<file path="src/rtl/fetch_pkg.sv">
// Shared types and constants for the instruction fetch stage.
// Latency: n/a (declarations only).
// Backpressure: n/a.
package fetch_pkg;

  localparam int FETCH_XLEN = 32;
  localparam logic [31:0] FETCH_RESET_PC = 32'h0000_0000;
  // addi x0,x0,0 -- decode sees this as a harmless bubble
  localparam logic [31:0] FETCH_NOP_INSTR = 32'h0000_0013;

  typedef enum logic [1:0] {
    RUN    = 2'd0,
    HALTED = 2'd1,
    STEP   = 2'd2
  } fetch_state_t;

endpackage

</file>
<file path="src/rtl/fetch_stage_if_id_reg.sv">
// IF/ID pipeline register: flush > load > bubble > hold, resets to the NOP bubble.
// Latency: 1 cycle from i_load to o_* outputs.
// Backpressure: holds contents whenever no control input is active (stall).
// Ports: clk/rst_n (async active-low); i_flush, i_load, i_bubble controls;
//   i_instr/i_pc incoming fetch; o_instr/o_pc/o_valid towards decode.
import fetch_pkg::*;

module if_id_reg #(
  parameter int              XLEN      = FETCH_XLEN,
  parameter logic [XLEN-1:0] NOP_INSTR = XLEN'(FETCH_NOP_INSTR)
) (
  input  logic            clk,
  input  logic            rst_n,
  input  logic            i_flush,
  input  logic            i_load,
  input  logic            i_bubble,
  input  logic [XLEN-1:0] i_instr,
  input  logic [XLEN-1:0] i_pc,
  output logic [XLEN-1:0] o_instr,
  output logic [XLEN-1:0] o_pc,
  output logic            o_valid
);

  logic [XLEN-1:0] r_instr;
  logic [XLEN-1:0] r_pc;
  logic            r_valid;

  always_ff @(posedge clk or negedge rst_n) begin
    if (!rst_n) begin
      r_instr <= NOP_INSTR;
      r_pc    <= '0;
      r_valid <= 1'b0;
    end else if (i_flush) begin
      r_instr <= NOP_INSTR;
      r_pc    <= '0;
      r_valid <= 1'b0;
    end else if (i_load) begin
      r_instr <= i_instr;
      r_pc    <= i_pc;
      r_valid <= 1'b1;
    end else if (i_bubble) begin
      // pc is left as-is; only the valid bit and the NOP word matter to decode
      r_instr <= NOP_INSTR;
      r_valid <= 1'b0;
    end
  end

  assign o_instr = r_instr;
  assign o_pc    = r_pc;
  assign o_valid = r_valid;

endmodule

</file>
<file path="src/rtl/fetch_stage.sv">
// Instruction fetch stage: PC, imem request handshake, debug run/halt/step, IF/ID register.
// Latency: IF/ID updates 1 cycle after address issue; 1 instr/cycle with zero-wait memory.
// Backpressure: stall holds PC and IF/ID; memory wait inserts NOP bubbles; redirect overrides all.
// Ports: clk, rst_n; imem_addr/imem_req out, imem_rdata/imem_valid in; stall; br_taken/br_target;
//   dbg_halt_req/dbg_resume_req/dbg_step_req pulses, dbg_pc_wr/dbg_pc_wdata, dbg_halted out;
//   if_id_instr/if_id_pc/if_id_valid to decode.
// Build option: define FETCH_DBG_PC_WR_EN to let the debugger write the PC while halted.
import fetch_pkg::*;

module fetch_stage #(
  parameter int              XLEN      = FETCH_XLEN,
  parameter logic [XLEN-1:0] RESET_PC  = XLEN'(FETCH_RESET_PC),
  parameter logic [XLEN-1:0] NOP_INSTR = XLEN'(FETCH_NOP_INSTR)
) (
  input  logic            clk,
  input  logic            rst_n,
  output logic [XLEN-1:0] imem_addr,
  output logic            imem_req,
  input  logic [XLEN-1:0] imem_rdata,
  input  logic            imem_valid,
  input  logic            stall,
  input  logic            br_taken,
  input  logic [XLEN-1:0] br_target,
  input  logic            dbg_halt_req,
  input  logic            dbg_resume_req,
  input  logic            dbg_step_req,
  input  logic            dbg_pc_wr,
  input  logic [XLEN-1:0] dbg_pc_wdata,
  output logic            dbg_halted,
  output logic [XLEN-1:0] if_id_instr,
  output logic [XLEN-1:0] if_id_pc,
  output logic            if_id_valid
);

  fetch_state_t    r_state;
  fetch_state_t    w_state_nxt;
  logic [XLEN-1:0] r_pc;
  logic [XLEN-1:0] w_pc_nxt;
  logic            r_halted;
  logic            w_req_st;
  logic            w_accept;

`ifndef FETCH_DBG_PC_WR_EN
  // Debug PC write is not built; ports stay so instantiations are unchanged.
  logic w_unused_dbg_pc;
  assign w_unused_dbg_pc = dbg_pc_wr ^ (^dbg_pc_wdata);
`endif

  // Request is gated by rst_n directly so it is low throughout reset and
  // rises in the very first cycle after release.
  assign imem_req  = rst_n & w_req_st;
  assign imem_addr = r_pc;
  assign w_accept  = imem_req & imem_valid & ~stall & ~br_taken;

  always_ff @(posedge clk or negedge rst_n) begin
    if (!rst_n) begin
      r_state  <= RUN;
      r_pc     <= RESET_PC;
      r_halted <= 1'b0;
    end else begin
      r_state  <= w_state_nxt;
      r_pc     <= w_pc_nxt;
      r_halted <= (w_state_nxt == HALTED);
    end
  end

  // Next state and request; redirects never change state.
  always_comb begin
    w_state_nxt = r_state;
    w_req_st    = 1'b1;
    case (r_state)
      RUN: begin
        // any same-cycle accept still completes; otherwise the access is dropped
        if (dbg_halt_req) w_state_nxt = HALTED;
      end
      HALTED: begin
        w_req_st = 1'b0;
        if (dbg_resume_req)    w_state_nxt = RUN;
        else if (dbg_step_req) w_state_nxt = STEP;
      end
      STEP: begin
        if (w_accept) w_state_nxt = HALTED;
      end
      default: begin
        w_state_nxt = RUN;
      end
    endcase
  end

  // PC: redirect beats everything (including stall and debugger write).
  always_comb begin
    w_pc_nxt = r_pc;
    if (br_taken) begin
      w_pc_nxt = br_target;
    end
`ifdef FETCH_DBG_PC_WR_EN
    else if (dbg_pc_wr && (r_state == HALTED)) begin
      w_pc_nxt = dbg_pc_wdata;
    end
`endif
    else if (w_accept) begin
      w_pc_nxt = r_pc + XLEN'(4);
    end
  end

  assign dbg_halted = r_halted;

  // Without an accept and without a stall, decode gets a NOP bubble
  // (memory wait, halted, or leaving RUN mid-access).
  if_id_reg #(
    .XLEN      (XLEN),
    .NOP_INSTR (NOP_INSTR)
  ) u_if_id (
    .clk      (clk),
    .rst_n    (rst_n),
    .i_flush  (br_taken),
    .i_load   (w_accept),
    .i_bubble (~stall),
    .i_instr  (imem_rdata),
    .i_pc     (r_pc),
    .o_instr  (if_id_instr),
    .o_pc     (if_id_pc),
    .o_valid  (if_id_valid)
  );

endmodule

</file>
<file path="config.mk">
export PLATFORM = asap7
export DESIGN_NAME = fetch_stage
export DESIGN_NICKNAME = d
export VERILOG_FILES = /design/src/rtl/fetch_pkg.sv /design/src/rtl/fetch_stage_if_id_reg.sv /design/src/rtl/fetch_stage.sv
export SDC_FILE = /design/constraint.sdc
export NUM_CORES = 1
export LEC_CHECK = 0
export BUFFER_PORTS_ARGS = -buffer_cell BUFx4_ASAP7_75t_R
export CAP_MARGIN = 10
export CORE_MARGIN = 1
export CORE_UTILIZATION = 25
export CORNER = WC
export CTS_CLUSTER_DIAMETER = 8
export CTS_CLUSTER_SIZE = 16
export DETAILED_ROUTE_END_ITERATION = 12
export GPL_TIMING_DRIVEN = 0
export PLACE_DENSITY = 0.57
export SLEW_MARGIN = 0
export SYNTH_ARGS = -nofsm -noshare
export SYNTH_HDL_FRONTEND = slang
export SYNTH_SLANG_ARGS = --single-unit
</file>
<file path="constraint.sdc">
# times in ps, capacitances in fF
create_clock -name clk -period 640 [get_ports clk]
set_input_delay 64 -clock clk [delete_from_list [all_inputs] [get_ports clk]]
set_output_delay 64 -clock clk [all_outputs]
set_load 2 [all_outputs]
</file>
Yosys cells after proc, flatten, opt, wreduce, memory -nomap -nowiden --
Cells that the tools add are included.
Storage, ports and cells: bits in registers 100
Operators by class: bitwise gates (word level) 6, reduce and logical (&&, ||, !) cells 2, add/subtract/negate cells 1, equal/unequal tests 4, muxes and demuxes 16
Operator list (count):
- 32-bit 2-to-1 mux | 7
- 32-bit by 3-bit adder with 32-bit output (second input constant) | 1
- 2-bit 2-to-1 mux | 4
- 2-bit case mux with 3 select lines | 1
- 1-bit AND | 4
- 2-bit by 1-bit equality test with 1-bit output (second input constant) | 2
- 1-bit 2-to-1 mux | 4
- 3-bit by 1-bit != test with 1-bit output (second input constant) | 1
- 2-bit equality test (second input constant) | 1
- 2-bit zero test | 1
- 1-bit inverter | 2
- 2-bit nonzero test | 1

Longest topological paths before layout --
Gate-level depths: netlist of the first run.
depth after elaboration 9, depth in mapped cells 8, depth with buffers taken out 6

By module --
A second synthesis of the first run with hierarchy kept.
Unflattened totals: cell total of the unflattened synthesis 563, area total of the unflattened synthesis 77.901 um^2
Modules (own cells, without submodules):
- if_id_reg | area each 45.694 um^2, instances 1, cells each 317, sequential area each 24.640 um^2
- fetch_stage | area each 32.207 um^2, instances 1, cells each 246, sequential area each 12.889 um^2

Worst setup path before layout of the first run --
OpenSTA, ideal clock, no wires.
path kind register to register, start register r_pc[14], in the netlist imem_addr[14], end register r_pc[31], in the netlist imem_addr[31], cell stages (with the launch flop) 8, buffers on the path 2, arrival 482.2 ps, period minus slack after synthesis 492.8 ps, library setup time 10.6 ps, path slack 147.2 ps, data required time 629.4 ps, path through DFFASRHQNx1 > BUFx6f > OR4x1 > OR5x1 > OR3x1 > OR5x1 > OA211x2 > BUFx6f
On the way: cells in the longest elaborated chain, start to end 3
RTL lines:
- from (decl) | RTL line fetch_stage.sv:37 | logic [XLEN-1:0] r_pc;
- from (signal assigned) | RTL line fetch_stage.sv:62 | r_pc <= w_pc_nxt;
- 32-bit by 3-bit adder with 32-bit output | RTL line fetch_stage.sv:102 | w_pc_nxt = r_pc + XLEN'(4);
- 32-bit 2-to-1 mux | RTL line fetch_stage.sv:101 | else if (w_accept) begin
- 32-bit 2-to-1 mux | RTL line fetch_stage.sv:93 | if (br_taken) begin
No other way between the ends. The select of a mux whose other input is x is not followed. A chain may end at the register's enable or synchronous reset.

Worst setup path after layout of the first run --
start input rst_n, end output imem_req
On the way: cells in the longest elaborated chain, start to end 1
RTL lines:
- from (decl) | RTL line fetch_stage.sv:16 | input logic rst_n,
- 1-bit AND | RTL line fetch_stage.sv:51 | assign imem_req = rst_n & w_req_st;
- to (decl) | RTL line fetch_stage.sv:18 | output logic imem_req,
No other way between the ends.

==> impl_results.html, run 1 <==
<table>
<tr><th>Metric</th><th>Value</th></tr>
<tr><th colspan="2">Run status</th></tr>
<tr><td>Status</td><td>finished clean</td></tr>
<tr><th colspan="2">Pwr</th></tr>
<tr><td>Net load switching power</td><td>110.7 uW</td></tr>
<tr><td>Logic gate share of total power</td><td>33.5%</td></tr>
<tr><td>Internal power component</td><td>198.7 uW</td></tr>
<tr><td>Part of the power in the clock network</td><td>27.6%</td></tr>
<tr><td>Sequential group share of total power</td><td>39.0%</td></tr>
<tr><td>Peak supply drop</td><td>0.9012 mV</td></tr>
<tr><td>Static leakage power</td><td>1173 nW</td></tr>
<tr><td>Power per unit of standard cell area</td><td>3045 nW/um^2</td></tr>
<tr><td>Sw Ratio</td><td>35.65%</td></tr>
<tr><th colspan="2">Clock network</th></tr>
<tr><td>Longest Clk Path Bufs</td><td>2</td></tr>
<tr><td>Root Buffer Master</td><td>BUFx4_ASAP7_75t_R</td></tr>
<tr><td>Number of clock buffers inserted by TritonCTS</td><td>9</td></tr>
<tr><td>CTS clock-pin slew for the worst setup and hold paths</td><td>42 ps</td></tr>
<tr><td>Clock latency of the later-clocked register in the worst-skew pair</td><td>99 ps</td></tr>
<tr><td>Post-cts gate resize count</td><td>0</td></tr>
<tr><td>Sink count of the clock tree</td><td>99</td></tr>
<tr><td>Count of H-tree levels built during CTS</td><td>3</td></tr>
<tr><td>TritonCTS clock tree</td><td>done</td></tr>
<tr><th colspan="2">Route</th></tr>
<tr><td>Routed wire length</td><td>2237 um</td></tr>
<tr><td>Routed vias</td><td>6205</td></tr>
<tr><td>Post-DRT Antenna Nets</td><td>0</td></tr>
<tr><td>Average routed wire per standard cell</td><td>2.357 um</td></tr>
<tr><td>Drt pass-1 iters</td><td>4</td></tr>
<tr><td>Vias per std cell</td><td>6.538</td></tr>
<tr><td>Residual DRC</td><td>0</td></tr>
<tr><td>Iter 0 DRT Violations</td><td>150</td></tr>
<tr><th colspan="2">Global route</th></tr>
<tr><td>First-pass GRT wire length</td><td>3266 um</td></tr>
<tr><td>Largest net degree at the start of global routing</td><td>37</td></tr>
<tr><td>Global-route usage over all layers</td><td>7.331%</td></tr>
<tr><td>Via count of the first global-routing pass</td><td>5653</td></tr>
<tr><td>Sum of overflow across all layers after global routing</td><td>0</td></tr>
<tr><th colspan="2">Setup path</th></tr>
<tr><td>Kind of start point of the critical path</td><td>input pin</td></tr>
<tr><td>Worst R2R Start</td><td>imem_addr[10]$_DFFE_PN0P_</td></tr>
<tr><td>WS Path Type</td><td>input pin to output port</td></tr>
<tr><td>Endpoint required time on the critical path</td><td>576 ps</td></tr>
<tr><td>Nature of the critical path endpoint</td><td>output port</td></tr>
<tr><td>Critical path fanouts, max</td><td>36</td></tr>
<tr><td>Critical register-to-register path endpoint</td><td>imem_addr[31]$_DFFE_PN0P_</td></tr>
<tr><td>R2r setup slk</td><td>117 ps</td></tr>
<tr><td>Number of cell instances on the worst register-to-register path</td><td>7</td></tr>
<tr><td>Worst EP arrival</td><td>519 ps</td></tr>
<tr><th colspan="2">Die</th></tr>
<tr><td>Die area</td><td>367.9 sq um</td></tr>
<tr><td>Placement row count</td><td>63</td></tr>
<tr><td>Overall die height</td><td>19.18 um</td></tr>
<tr><td>IO Count</td><td>204</td></tr>
<tr><td>Placeable core area</td><td>291.2 sq um</td></tr>
<tr><td>Starting Density</td><td>25.34%</td></tr>
<tr><td>Die outline width</td><td>19.18 um</td></tr>
<tr><th colspan="2">Worst hold path</th></tr>
<tr><td>Startpoint of the most critical hold path</td><td>br_target[19]</td></tr>
<tr><td>Cell depth of the worst min-delay path</td><td>2</td></tr>
<tr><td>End point of the most critical hold path</td><td>imem_addr[19]$_DFFE_PN0P_</td></tr>
<tr><td>Worst min-delay path category</td><td>input pin to flip-flop</td></tr>
<tr><th colspan="2">Place</th></tr>
<tr><td>Port buffer count</td><td>170</td></tr>
<tr><td>Last weighted congestion value of the routability-driven placer</td><td>0.5796</td></tr>
<tr><td>Pre-CTS WS</td><td>2.723 ps</td></tr>
<tr><td>Placed wire-length estimate</td><td>1672 um</td></tr>
<tr><td>Cell area reported after detailed placement</td><td>99.76 sq um</td></tr>
<tr><th colspan="2">Synth</th></tr>
<tr><td>Share of flip-flops with an asynchronous set or reset</td><td>100.0%</td></tr>
<tr><td>Flip-flop and latch count after synthesis</td><td>99</td></tr>
<tr><td>Synth top area share</td><td>50.86%</td></tr>
<tr><td>Top cells by area, synth</td><td>DFFASRHQNx1_ASAP7_75t_R (51%), AO21x1_ASAP7_75t_R (6.9%), BUFx2_ASAP7_75t_R (6.6%)</td></tr>
<tr><td>Post-synth cell types</td><td>32</td></tr>
<tr><td>Netlist area before placement</td><td>73.79 sq um</td></tr>
<tr><td>Ys Warns</td><td>1</td></tr>
<tr><td>Most common cell in the netlist</td><td>INVx1_ASAP7_75t_R</td></tr>
<tr><td>Top FF cell, synth</td><td>DFFASRHQNx1_ASAP7_75t_R</td></tr>
<tr><td>Cell accounting for the most synthesized area</td><td>DFFASRHQNx1_ASAP7_75t_R</td></tr>
<tr><td>Most instantiated cells after synthesis</td><td>INVx1_ASAP7_75t_R (109), DFFASRHQNx1_ASAP7_75t_R (99), BUFx2_ASAP7_75t_R (67)</td></tr>
<tr><td>Post-synthesis instance total</td><td>531</td></tr>
<tr><td>Sequential element share of the synthesized area</td><td>50.86%</td></tr>
<tr><td>Mean Syn Cell Area</td><td>0.1390 sq um</td></tr>
<tr><th colspan="2">Finish</th></tr>
<tr><td>Multi-input gate area in the final layout</td><td>26.01 sq um</td></tr>
<tr><td>Filler cell count</td><td>1481</td></tr>
<tr><td>Number of inserted diodes</td><td>0</td></tr>
<tr><td>Layout area overhead</td><td>38.23%</td></tr>
<tr><td>Proportion of layout cells with a drive suffix above 1</td><td>36.94%</td></tr>
<tr><td>Finished layout cell area</td><td>102.0 sq um</td></tr>
<tr><td>Net count reported at finish</td><td>924</td></tr>
<tr><td>Area taken by flip-flops and latches</td><td>37.53 sq um</td></tr>
<tr><th colspan="2">STA</th></tr>
<tr><td>Final Max Tran Viols</td><td>0</td></tr>
<tr><td>Clock Skews</td><td>7.288 ps</td></tr>
<tr><td>Clock period minus final worst setup slack</td><td>583.0 ps</td></tr>
<tr><td>Worst slew margin relative to its limit</td><td>36.26%</td></tr>
<tr><td>Min setup slack post-route</td><td>56.99 ps</td></tr>
<tr><td>Setup repair after global routing missed its margin</td><td>false</td></tr>
<tr><td>Final hold vios</td><td>0</td></tr>
<tr><td>Actual transition at the worst max-transition pin</td><td>204.0 ps</td></tr>
<tr><td>Final setup vio count</td><td>0</td></tr>
<tr><td>Final clock period utilization by the worst path</td><td>91.10%</td></tr>
<tr><td>Max Fclk</td><td>1.715 GHz</td></tr>
<tr><th colspan="2">Run</th></tr>
<tr><td># Max-Cap Violations</td><td>0</td></tr>
</table>
[routing by layer]
layer / wire length, um / vias to the layer above / GRT usage [%] / share of wire [%]
M4: 310 / 88 / 4.228 / 14
M3: 916 / 439 / 12.40 / 41
M2: 886 / 3412 / 16.94 / 40
M6: 0 / 0 / 0 / 0
M1: - / 2264 / - / -
M7: 0 / - / 0 / 0
M5: 122 / 2 / 2.992 / 5.5
[worst max-delay path: stages]
cell and delay (ps):
BUFx2_ASAP7_75t_R 19, BUFx2_ASAP7_75t_R 24, BUFx5_ASAP7_75t_R 31, BUFx16f_ASAP7_75t_R 37, BUFx16f_ASAP7_75t_R 45, OAI21x1_ASAP7_75t_R 38
INVx1_ASAP7_75t_R 54, BUFx2_ASAP7_75t_R 70, BUFx2_ASAP7_75t_R 59, BUFx4_ASAP7_75t_R 49
[power by group through the flow]
| stage | combinational, mW | sequential [mW] | clock (mW) |
|---|---|---|---|
| after CTS | 0.105 | 0.121 | 0.0873 |
| after floorplan | 0.0601 | 0.122 | 0 |
| after global placement | 0.103 | 0.124 | 0 |
| after global routing | 0.110 | 0.122 | 0.0917 |
| after detailed placement | 0.104 | 0.124 | 0 |
| final | 0.104 | 0.121 | 0.0857 |
[layout by cell type, fill, tap and decap left out, types with 12 or more instances in the layout]
cell	instances
INVx1_ASAP7_75t_R	109
OR3x1_ASAP7_75t_R	18
OR4x1_ASAP7_75t_R	12
AO21x1_ASAP7_75t_R	58
TIEHIx1_ASAP7_75t_R	99
AND3x1_ASAP7_75t_R	31
BUFx4_ASAP7_75t_R	178
DFFASRHQNx1_ASAP7_75t_R	99
AO32x1_ASAP7_75t_R	40
BUFx2_ASAP7_75t_R	74
[cell families after synthesis]
| kind of cell | Yosys count | synth area share [%] |
|---|---|---|
| AND/OR/NAND/NOR | 106 | 13.50 |
| XOR/XNOR | 1 | 0.2173 |
| buffers and inverters | 181 | 13.83 |
| flip-flops | 99 | 50.86 |
| other | 1 | 0.05928 |
| AO/OA/AOI/OAI | 143 | 21.54 |
[final cells by class]
class | count | area share (%)
sequential | 99 | 36.79
multi-input combinational | 250 | 25.50
timing repair buffer | 179 | 18.15
buffer | 72 | 5.332
inverter | 109 | 4.674
tie | 99 | 4.245
tap | 126 | 3.602
clock buffer | 12 | 1.472
clock inverter | 3 | 0.2287
[flip-flops by register name, indices dropped and copies added (netlist names)]
signal           count
u_if_id.o_instr     32
u_if_id.o_valid      1
u_if_id.o_pc        32
imem_addr           32
r_state              2
[worst max-delay path by stage]
stage | from | to | cells after the start
final | rst_n | imem_req | 10
after global routing | rst_n | imem_req | 10
after CTS | r_state[1]$_DFF_PN0_ | imem_req | 6
after detailed placement | rst_n | imem_addr[26]$_DFFE_PN0P_ | 10
after global placement | rst_n | imem_addr[19]$_DFFE_PN0P_ | 8
after floorplan | imem_addr[14]$_DFFE_PN0P_ | imem_addr[31]$_DFFE_PN0P_ | 7
[stage by stage]
step	hold WS, ps	power, mW	cells	util (%)	TNS, ps
after floorplan	21.16	0.1825	629	-	0
after global placement	95.54	0.2270	925	34.03	-1945
after detailed placement	85.73	0.2281	927	34.26	0
after CTS	0.8662	0.3128	944	34.91	0
after global routing	0.5913	0.3234	949	35.03	0
final	8.868	0.3106	949	35.03	0
[timing repair]
| action | CTS | global route |
|---|---|---|
| hold buffers | 2 | 5 |
| hold endpoints to repair | 30 | 7 |
| setup buffers | 0 | 0 |
Power figures use the tool's default switching activity.
==> inputs of run 2 (changes only) <==
- SYNTH_HIERARCHICAL: default -> 1
- SYNTH_MINIMUM_KEEP_SIZE: default -> 0
==> run 2 against run 1 <==
Area after synthesis is 5.6% higher. Worst setup slack better by 11 ps. Non-clock buffer count is 26 higher. Global-route usage is 0.35 points lower. Fmax is 1.9% higher. Routed wire length is 0.67% lower. First-iteration DRC count is 18% higher. Sequential share of layout area is 1.6 points lower. Largest power group unchanged. Sequential power hardly changed. Clock power is 8.9% lower.
==> impl_results.html, run 2 <==
<table>
<tr><th>Metric</th><th>Value</th></tr>
<tr><th colspan="2">Worst hold path</th></tr>
<tr><td>Cell depth of the worst min-delay path</td><td>2</td></tr>
<tr><td>Startpoint of the most critical hold path</td><td>br_target[21]</td></tr>
<tr><td>Worst min-delay path category</td><td>input pin to flip-flop</td></tr>
<tr><td>End point of the most critical hold path</td><td>imem_addr[21]$_DFFE_PN0P_</td></tr>
<tr><th colspan="2">Synth</th></tr>
<tr><td>Netlist area before placement</td><td>77.90 sq um</td></tr>
<tr><td>Top FF cell, synth</td><td>DFFASRHQNx1_ASAP7_75t_R</td></tr>
<tr><td>Most common cell in the netlist</td><td>INVx1_ASAP7_75t_R</td></tr>
<tr><td>Top cells by area, synth</td><td>DFFASRHQNx1_ASAP7_75t_R (48%), BUFx2_ASAP7_75t_R (6.7%), INVx1_ASAP7_75t_R (6.2%)</td></tr>
<tr><td>Synth top area share</td><td>48.18%</td></tr>
<tr><td>Ys Warns</td><td>33</td></tr>
<tr><td>Share of flip-flops with an asynchronous set or reset</td><td>100.0%</td></tr>
<tr><td>Post-synthesis instance total</td><td>563</td></tr>
<tr><td>Most instantiated cells after synthesis</td><td>INVx1_ASAP7_75t_R (111), DFFASRHQNx1_ASAP7_75t_R (99), BUFx2_ASAP7_75t_R (72)</td></tr>
<tr><td>Flip-flop and latch count after synthesis</td><td>99</td></tr>
<tr><td>Cell accounting for the most synthesized area</td><td>DFFASRHQNx1_ASAP7_75t_R</td></tr>
<tr><td>Post-synth cell types</td><td>37</td></tr>
<tr><td>Sequential element share of the synthesized area</td><td>48.18%</td></tr>
<tr><td>Mean Syn Cell Area</td><td>0.1384 sq um</td></tr>
<tr><th colspan="2">Setup path</th></tr>
<tr><td>Worst-path cell chain</td><td>INVx1 -&gt; OAI21x1 -&gt; OR3x1 -&gt; INVx1 -&gt; BUFx2 -&gt; BUFx12f -&gt; AND2x4 -&gt; BUFx2 -&gt; AO32x1 -&gt; BUFx2</td></tr>
<tr><td>Nature of the critical path endpoint</td><td>flip-flop</td></tr>
<tr><td>Critical register-to-register path endpoint</td><td>u_if_id/o_instr[5]$_DFFE_PN0P_</td></tr>
<tr><td>Critical path fanouts, max</td><td>10</td></tr>
<tr><td>Kind of start point of the critical path</td><td>flip-flop</td></tr>
<tr><td>Biggest cell delay along the critical path</td><td>108 ps</td></tr>
<tr><td>Worst R2R Start</td><td>r_state[1]$_DFF_PN0_</td></tr>
<tr><td>Worst EP arrival</td><td>643 ps</td></tr>
<tr><td>Total buffers and inverters traversed by the critical path</td><td>6</td></tr>
<tr><td>Standard cell with the maximum stage delay on the critical path</td><td>DFFASRHQNx1_ASAP7_75t_R</td></tr>
<tr><td>Largest delay contributor family on the critical path</td><td>buffers and inverters</td></tr>
<tr><td>WS Path Type</td><td>flip-flop to flip-flop</td></tr>
<tr><td>Dominant cell type by count on the critical path</td><td>BUFx2_ASAP7_75t_R</td></tr>
<tr><td>Endpoint required time on the critical path</td><td>710 ps</td></tr>
<tr><td>Number of cell instances on the worst register-to-register path</td><td>10</td></tr>
<tr><td>R2r setup slk</td><td>68 ps</td></tr>
<tr><th colspan="2">Global route</th></tr>
<tr><td>First-pass GRT wire length</td><td>3307 um</td></tr>
<tr><td>M4 demand-to-capacity share in global routing</td><td>2.374%</td></tr>
<tr><td>Sum of overflow across all layers after global routing</td><td>0</td></tr>
<tr><td>Largest net degree at the start of global routing</td><td>43</td></tr>
<tr><td>M3 layer usage reported by global route</td><td>13.32%</td></tr>
<tr><td>Most Used Layer, Global Route</td><td>M2</td></tr>
<tr><td>Global-route usage over all layers</td><td>6.986%</td></tr>
<tr><td>Fraction of M2 tracks used by global routing</td><td>16.36%</td></tr>
<tr><td>Via count of the first global-routing pass</td><td>5853</td></tr>
<tr><th colspan="2">Finish</th></tr>
<tr><td>Proportion of layout cells with a drive suffix above 1</td><td>42.74%</td></tr>
<tr><td>Number of inserted diodes</td><td>0</td></tr>
<tr><td>Layout area overhead</td><td>36.95%</td></tr>
<tr><td>Commonest non-fill, non-tap cell in the layout</td><td>BUFx4_ASAP7_75t_R</td></tr>
<tr><td>Multi-input gate area in the final layout</td><td>27.40 sq um</td></tr>
<tr><td>Net count reported at finish</td><td>961</td></tr>
<tr><td>Finished layout cell area</td><td>106.7 sq um</td></tr>
<tr><td>Leading cell types in the layout, fill and taps excluded</td><td>BUFx4_ASAP7_75t_R (178), INVx1_ASAP7_75t_R (111), DFFASRHQNx1_ASAP7_75t_R (99), TIEHIx1_ASAP7_75t_R (99), BUFx2_ASAP7_75t_R (85)</td></tr>
<tr><td>Area taken by flip-flops and latches</td><td>37.53 sq um</td></tr>
<tr><td>Filler cell count</td><td>1585</td></tr>
<tr><th colspan="2">Die</th></tr>
<tr><td>Placement row count</td><td>65</td></tr>
<tr><td>Overall die height</td><td>19.65 um</td></tr>
<tr><td>Starting Density</td><td>25.21%</td></tr>
<tr><td>Die area</td><td>386.2 sq um</td></tr>
<tr><td>Placeable core area</td><td>309.0 sq um</td></tr>
<tr><td>IO Count</td><td>204</td></tr>
<tr><td>Die outline width</td><td>19.65 um</td></tr>
<tr><th colspan="2">STA</th></tr>
<tr><td>Final setup vio count</td><td>0</td></tr>
<tr><td>Clock period minus final worst setup slack</td><td>572.3 ps</td></tr>
<tr><td>Clock Skews</td><td>8.401 ps</td></tr>
<tr><td>Setup TNS after final layout</td><td>0 ps</td></tr>
<tr><td>Max Fclk</td><td>1.747 GHz</td></tr>
<tr><td>Final Max Tran Viols</td><td>0</td></tr>
<tr><td>Worst slew margin relative to its limit</td><td>59.42%</td></tr>
<tr><td>Worst hold slack after final layout</td><td>7.304 ps</td></tr>
<tr><td>Final clock period utilization by the worst path</td><td>89.42%</td></tr>
<tr><td>Final hold vios</td><td>0</td></tr>
<tr><td>Setup repair after global routing missed its margin</td><td>false</td></tr>
<tr><td>Actual transition at the worst max-transition pin</td><td>129.9 ps</td></tr>
<tr><th colspan="2">Place</th></tr>
<tr><td>Last weighted congestion value of the routability-driven placer</td><td>0.5479</td></tr>
<tr><td>Port buffer count</td><td>170</td></tr>
<tr><td>Cell area reported after detailed placement</td><td>104.2 sq um</td></tr>
<tr><td>Placed wire-length estimate</td><td>1675 um</td></tr>
<tr><th colspan="2">Clock network</th></tr>
<tr><td>TritonCTS clock tree</td><td>done</td></tr>
<tr><td>Clock latency of the later-clocked register in the worst-skew pair</td><td>100 ps</td></tr>
<tr><td>Longest Clk Path Bufs</td><td>2</td></tr>
<tr><td>CTS clock-pin slew for the worst setup and hold paths</td><td>48 ps</td></tr>
<tr><td>Root Buffer Master</td><td>BUFx4_ASAP7_75t_R</td></tr>
<tr><td>Count of H-tree levels built during CTS</td><td>3</td></tr>
<tr><td>Number of clock buffers inserted by TritonCTS</td><td>9</td></tr>
<tr><td>Sink count of the clock tree</td><td>99</td></tr>
<tr><th colspan="2">Route</th></tr>
<tr><td>Routed wire length</td><td>2222 um</td></tr>
<tr><td>Vias per std cell</td><td>6.337</td></tr>
<tr><td>M3 wire length</td><td>1029 um</td></tr>
<tr><td>Wl on M2</td><td>918 um</td></tr>
<tr><td>Drt pass-1 iters</td><td>4</td></tr>
<tr><td>Iter 0 DRT Violations</td><td>177</td></tr>
<tr><td>Average routed wire per standard cell</td><td>2.242 um</td></tr>
<tr><td>M4 wirelength from detailed routing</td><td>189 um</td></tr>
<tr><td>Routed vias</td><td>6280</td></tr>
<tr><td>Residual DRC</td><td>0</td></tr>
<tr><td>Post-DRT Antenna Nets</td><td>0</td></tr>
<tr><th colspan="2">Pwr</th></tr>
<tr><td>Sum of internal, switching and leakage power</td><td>293.6 uW</td></tr>
<tr><td>Static leakage power</td><td>1347 nW</td></tr>
<tr><td>Power per unit of standard cell area</td><td>2752 nW/um^2</td></tr>
<tr><td>Peak supply drop</td><td>0.5959 mV</td></tr>
<tr><th colspan="2">Run status</th></tr>
<tr><td>Status</td><td>finished clean</td></tr>
<tr><th colspan="2">Run</th></tr>
<tr><td># Max-Cap Violations</td><td>0</td></tr>
</table>
==> run 2: cell count changes in the layout (fill, tap and decap cells not counted), moves of 4 or more <==
cell	change
OA211x2_ASAP7_75t_R	+26
BUFx2_ASAP7_75t_R	+11
AO221x1_ASAP7_75t_R	+5
AO222x2_ASAP7_75t_R	+5
AND2x2_ASAP7_75t_R	+4
AOI21x1_ASAP7_75t_R	-6
AND3x1_ASAP7_75t_R	-27
OR4x1_ASAP7_75t_R	+5
NAND2x1_ASAP7_75t_R	+29
BUFx3_ASAP7_75t_R	+8
NOR2x1_ASAP7_75t_R	+4
AO21x1_ASAP7_75t_R	-28
==> run 2: final cells by class <==
| cell class | instances | area share (%) |
|---|---|---|
| sequential | 99 | 35.18 |
| tap | 130 | 3.553 |
| clock inverter | 7 | 0.6013 |
| clock buffer | 9 | 0.8610 |
| inverter | 113 | 4.729 |
| buffer | 92 | 7.353 |
| timing repair buffer | 185 | 17.99 |
| tie | 99 | 4.059 |
| multi-input combinational | 257 | 25.68 |
==> run 2: worst max-delay path by stage <==
stage | start | endpoint | cells past startpoint
after floorplan | r_state[1]$_DFF_PN0_ | u_if_id/o_instr[14]$_DFFE_PN0P_ | 11
after global placement | rst_n | u_if_id/o_instr[11]$_DFFE_PN0P_ | 10
after detailed placement | rst_n | u_if_id/o_instr[9]$_DFFE_PN0P_ | 11
after CTS | r_state[1]$_DFF_PN0_ | u_if_id/o_instr[5]$_DFFE_PN0P_ | 10
after global routing | r_state[1]$_DFF_PN0_ | u_if_id/o_instr[5]$_DFFE_PN0P_ | 10
final | r_state[1]$_DFF_PN0_ | u_if_id/o_instr[5]$_DFFE_PN0P_ | 10
==> run 2: logic make-up (layout without fill, tap and decap cells) <==
logic type / count (synthesis) / count (layout) / synth area share [%]
simple gates: 121 / 121 / 14.75
flops: 99 / 99 / 48.18
xor+xnor: 1 / 1 / 0.2059
buf+inv: 205 / 406 / 16.55
compound gates: 135 / 135 / 20.21
other cells: 2 / 99 / 0.1123
==> run 2: worst register-to-register path, delay by kind of cell, from the launching register on <==
family                 cells  stage delay (ps)
buffers and inverters      6              271
AND/OR/NAND/NOR            2               91
flip-flops                 1              108
AO/OA/AOI/OAI              2               73
==> run 2: layer usage <==
layer	vias to the layer above	share of wire, %
M1	2350	-
M2	3468	41
M3	371	46
M4	91	8.5
M5	0	3.8
M6	0	0
M7	-	0
==> run 2: through the flow <==
stage                     setup slack (ps)  cells  util, %
after CTS                            59.49    984    34.37
after global placement              -126.8    960    33.43
final                                67.73    991    34.53
after global routing                 41.84    991    34.53
after floorplan                      146.1    660        -
after detailed placement             2.613    962    33.72
==> run 2: where the power goes <==
group	internal [mW]	switching, mW
combinational	0.0503	0.0447
clock	0.0250	0.0531
sequential	0.109	0.0106
==> run 2: what timing repair did <==
item | 4_1_cts | 5_1_grt
hold buffers | 6 | 7
hold endpoints to repair | 22 | 7
resized for setup | 0 | 0
setup buffers | 0 | 0
==> inputs of run 3 (changes only) <==
- CTS_CLUSTER_SIZE: 16 -> 8
- HOLD_SLACK_MARGIN: default -> 8.0
==> run 3 against run 2 <==
Via count rose by 1.1%. Power increased by 0.22%. Die area is the same. Clock power barely moved. Critical path type unchanged. Largest cell class unchanged. Largest power group unchanged.
==> impl_results.html, run 3 (synthesis gave the netlist of run 2 again) <==
<table>
<tr><th>Metric</th><th>Value</th></tr>
<tr><th colspan="2">Clock network</th></tr>
<tr><td>Count of H-tree levels built during CTS</td><td>3</td></tr>
<tr><td>Number of clock buffers inserted by TritonCTS</td><td>9</td></tr>
<tr><td>Root Buffer Master</td><td>BUFx4_ASAP7_75t_R</td></tr>
<tr><td>Post-cts gate resize count</td><td>0</td></tr>
<tr><td>Sink count of the clock tree</td><td>99</td></tr>
<tr><td>Longest Clk Path Bufs</td><td>2</td></tr>
<tr><td>CTS clock-pin slew for the worst setup and hold paths</td><td>48 ps</td></tr>
<tr><td>Clock latency of the later-clocked register in the worst-skew pair</td><td>101 ps</td></tr>
<tr><td>Setup Buffers After CTS</td><td>0</td></tr>
<tr><td>TritonCTS clock tree</td><td>done</td></tr>
<tr><th colspan="2">Route</th></tr>
<tr><td>Routed vias</td><td>6351</td></tr>
<tr><td>Average routed wire per standard cell</td><td>2.223 um</td></tr>
<tr><td>Vias per std cell</td><td>6.345</td></tr>
<tr><td>Iter 0 DRT Violations</td><td>202</td></tr>
<tr><td>Drt pass-1 iters</td><td>4</td></tr>
<tr><td>Post-DRT Antenna Nets</td><td>0</td></tr>
<tr><td>Residual DRC</td><td>0</td></tr>
<tr><td>Routed wire length</td><td>2225 um</td></tr>
<tr><th colspan="2">Setup path</th></tr>
<tr><td>WS Path Type</td><td>flip-flop to flip-flop</td></tr>
<tr><td>Largest delay contributor family on the critical path</td><td>buffers and inverters</td></tr>
<tr><td>Kind of start point of the critical path</td><td>flip-flop</td></tr>
<tr><td>Worst EP arrival</td><td>642 ps</td></tr>
<tr><td>Worst-path cell chain</td><td>INVx1 -&gt; OAI21x1 -&gt; OR3x1 -&gt; INVx1 -&gt; BUFx2 -&gt; BUFx12f -&gt; AND2x4 -&gt; BUFx2 -&gt; AO32x1 -&gt; BUFx2</td></tr>
<tr><td>Standard cell with the maximum stage delay on the critical path</td><td>DFFASRHQNx1_ASAP7_75t_R</td></tr>
<tr><td>Nature of the critical path endpoint</td><td>flip-flop</td></tr>
<tr><td>Dominant cell type by count on the critical path</td><td>BUFx2_ASAP7_75t_R</td></tr>
<tr><td>Biggest cell delay along the critical path</td><td>108 ps</td></tr>
<tr><td>Endpoint required time on the critical path</td><td>711 ps</td></tr>
<tr><td>Critical path fanouts, max</td><td>10</td></tr>
<tr><td>Total buffers and inverters traversed by the critical path</td><td>6</td></tr>
<tr><th colspan="2">Die</th></tr>
<tr><td>IO Count</td><td>204</td></tr>
<tr><td>Placement row count</td><td>65</td></tr>
<tr><td>Overall die height</td><td>19.65 um</td></tr>
<tr><td>Die outline width</td><td>19.65 um</td></tr>
<tr><td>Starting Density</td><td>25.21%</td></tr>
<tr><td>Placeable core area</td><td>309.0 sq um</td></tr>
<tr><td>Die area</td><td>386.2 sq um</td></tr>
<tr><th colspan="2">Finish</th></tr>
<tr><td>Commonest non-fill, non-tap cell in the layout</td><td>BUFx4_ASAP7_75t_R</td></tr>
<tr><td>Proportion of layout cells with a drive suffix above 1</td><td>43.40%</td></tr>
<tr><td>Net count reported at finish</td><td>971</td></tr>
<tr><td>Number of inserted diodes</td><td>0</td></tr>
<tr><td>Layout area overhead</td><td>37.88%</td></tr>
<tr><td>Finished layout cell area</td><td>107.4 sq um</td></tr>
<tr><td>Leading cell types in the layout, fill and taps excluded</td><td>BUFx4_ASAP7_75t_R (178), INVx1_ASAP7_75t_R (111), DFFASRHQNx1_ASAP7_75t_R (99), TIEHIx1_ASAP7_75t_R (99), BUFx2_ASAP7_75t_R (95)</td></tr>
<tr><th colspan="2">STA</th></tr>
<tr><td>Clock Skews</td><td>8.505 ps</td></tr>
<tr><td>Setup TNS after final layout</td><td>0 ps</td></tr>
<tr><td>Min setup slack post-route</td><td>68.87 ps</td></tr>
<tr><td>Final setup vio count</td><td>0</td></tr>
<tr><td>Actual transition at the worst max-transition pin</td><td>130.2 ps</td></tr>
<tr><td>Worst hold slack after final layout</td><td>20.06 ps</td></tr>
<tr><td>Max Fclk</td><td>1.751 GHz</td></tr>
<tr><td>Clock period minus final worst setup slack</td><td>571.1 ps</td></tr>
<tr><td>Final Max Tran Viols</td><td>0</td></tr>
<tr><td>Worst slew margin relative to its limit</td><td>59.30%</td></tr>
<tr><td>Setup repair after global routing missed its margin</td><td>false</td></tr>
<tr><td>Final clock period utilization by the worst path</td><td>89.24%</td></tr>
<tr><td>Final hold vios</td><td>0</td></tr>
<tr><th colspan="2">Global route</th></tr>
<tr><td>Global-route usage over all layers</td><td>7.014%</td></tr>
<tr><td>Largest net degree at the start of global routing</td><td>43</td></tr>
<tr><td>Via count of the first global-routing pass</td><td>5921</td></tr>
<tr><td>Sum of overflow across all layers after global routing</td><td>0</td></tr>
<tr><td>First-pass GRT wire length</td><td>3325 um</td></tr>
<tr><th colspan="2">Place</th></tr>
<tr><td>Pre-CTS WS</td><td>2.613 ps</td></tr>
<tr><td>Placed wire-length estimate</td><td>1675 um</td></tr>
<tr><td>Cell area reported after detailed placement</td><td>104.2 sq um</td></tr>
<tr><td>Last weighted congestion value of the routability-driven placer</td><td>0.5479</td></tr>
<tr><td>Port buffer count</td><td>170</td></tr>
<tr><th colspan="2">Pwr</th></tr>
<tr><td>Sum of internal, switching and leakage power</td><td>294.3 uW</td></tr>
<tr><td>Static leakage power</td><td>1357 nW</td></tr>
<tr><td>Power per unit of standard cell area</td><td>2740 nW/um^2</td></tr>
<tr><td>Peak supply drop</td><td>0.5977 mV</td></tr>
<tr><th colspan="2">Run status</th></tr>
<tr><td>Status</td><td>finished clean</td></tr>
<tr><th colspan="2">Run</th></tr>
<tr><td># Max-Cap Violations</td><td>0</td></tr>
<tr><th colspan="2">Worst hold path</th></tr>
<tr><td>Worst min-delay path category</td><td>input pin to flip-flop</td></tr>
</table>
-- run 3: cell count changes in the layout (fill, tap and decap cells not counted), sizes merged --
| cell | delta |
|---|---|
| BUF | +10 |
-- run 3: final cells by class --
| cell class | count | area (sq um) |
|---|---|---|
| Clock inverter | 7 | 0.6415 |
| Timing Repair Buffer | 195 | 19.92 |
| Inverter | 113 | 5.045 |
| Tie cell | 99 | 4.330 |
| Tap cell | 130 | 3.791 |
| Multi-Input combinational cell | 257 | 27.40 |
| Buffer | 92 | 7.844 |
| Fill cell | 1589 | 201.5 |
| Clock buffer | 9 | 0.9185 |
| Sequential cell | 99 | 37.53 |
-- run 3: through the flow --
| stage | utilization (%) | std cells |
|---|---|---|
| floorplan | - | 660 |
| global placement | 33.43 | 960 |
| detailed placement | 33.72 | 962 |
| CTS | 34.65 | 996 |
| global route | 34.77 | 1001 |
| finish | 34.77 | 1001 |
-- run 3: metal layers --
metal	vias to the layer above	routed length (um)	GRT usage [%]
M1	2370	-	-
M7	-	0	0
M2	3497	921	16.56
M6	0	0	0
M3	392	1029	13.42
M4	92	191	2.232
M5	0	82	2.120
-- run 3: worst reg2reg max path: cells and delay by family (launching register included) --
kind,cells,stage delay (ps)
AOI/OAI and AO/OA,2,73
buffers and inverters,6,270
DFF,1,108
and+or+nand+nor,2,90
-- run 3: worst paths after layout --
path / cells after the start / startpoint / end / slack (ps)
min in group asynchronous: 4 / rst_n / u_if_id/o_instr[22]$_DFFE_PN0P_ / 32
worst max-delay path: 10 / r_state[1]$_DFF_PN0_ / u_if_id/o_instr[5]$_DFFE_PN0P_ / 69
worst max register to register: 10 / r_state[1]$_DFF_PN0_ / u_if_id/o_instr[5]$_DFFE_PN0P_ / 69
max in group asynchronous: 4 / rst_n / u_if_id/o_instr[1]$_DFFE_PN1P_ / 502
worst min-delay path: 3 / imem_rdata[19] / u_if_id/o_instr[19]$_DFFE_PN0P_ / 20
worst min register to register: 1 / r_state[1]$_DFF_PN0_ / r_state[0]$_DFF_PN0_ / 102
-- run 3: repair_timing --
action | in CTS | in global routing
setup endpoints to repair | 0 | 0
hold buffers | 18 | 5
endpoints found under the hold margin | 33 | 5
-- run 3: power by group --
part	internal, mW	total, mW	switching, mW
logic	0.0509	0.0969	0.0449
registers	0.109	0.120	0.0107
clock network	0.0250	0.0779	0.0529
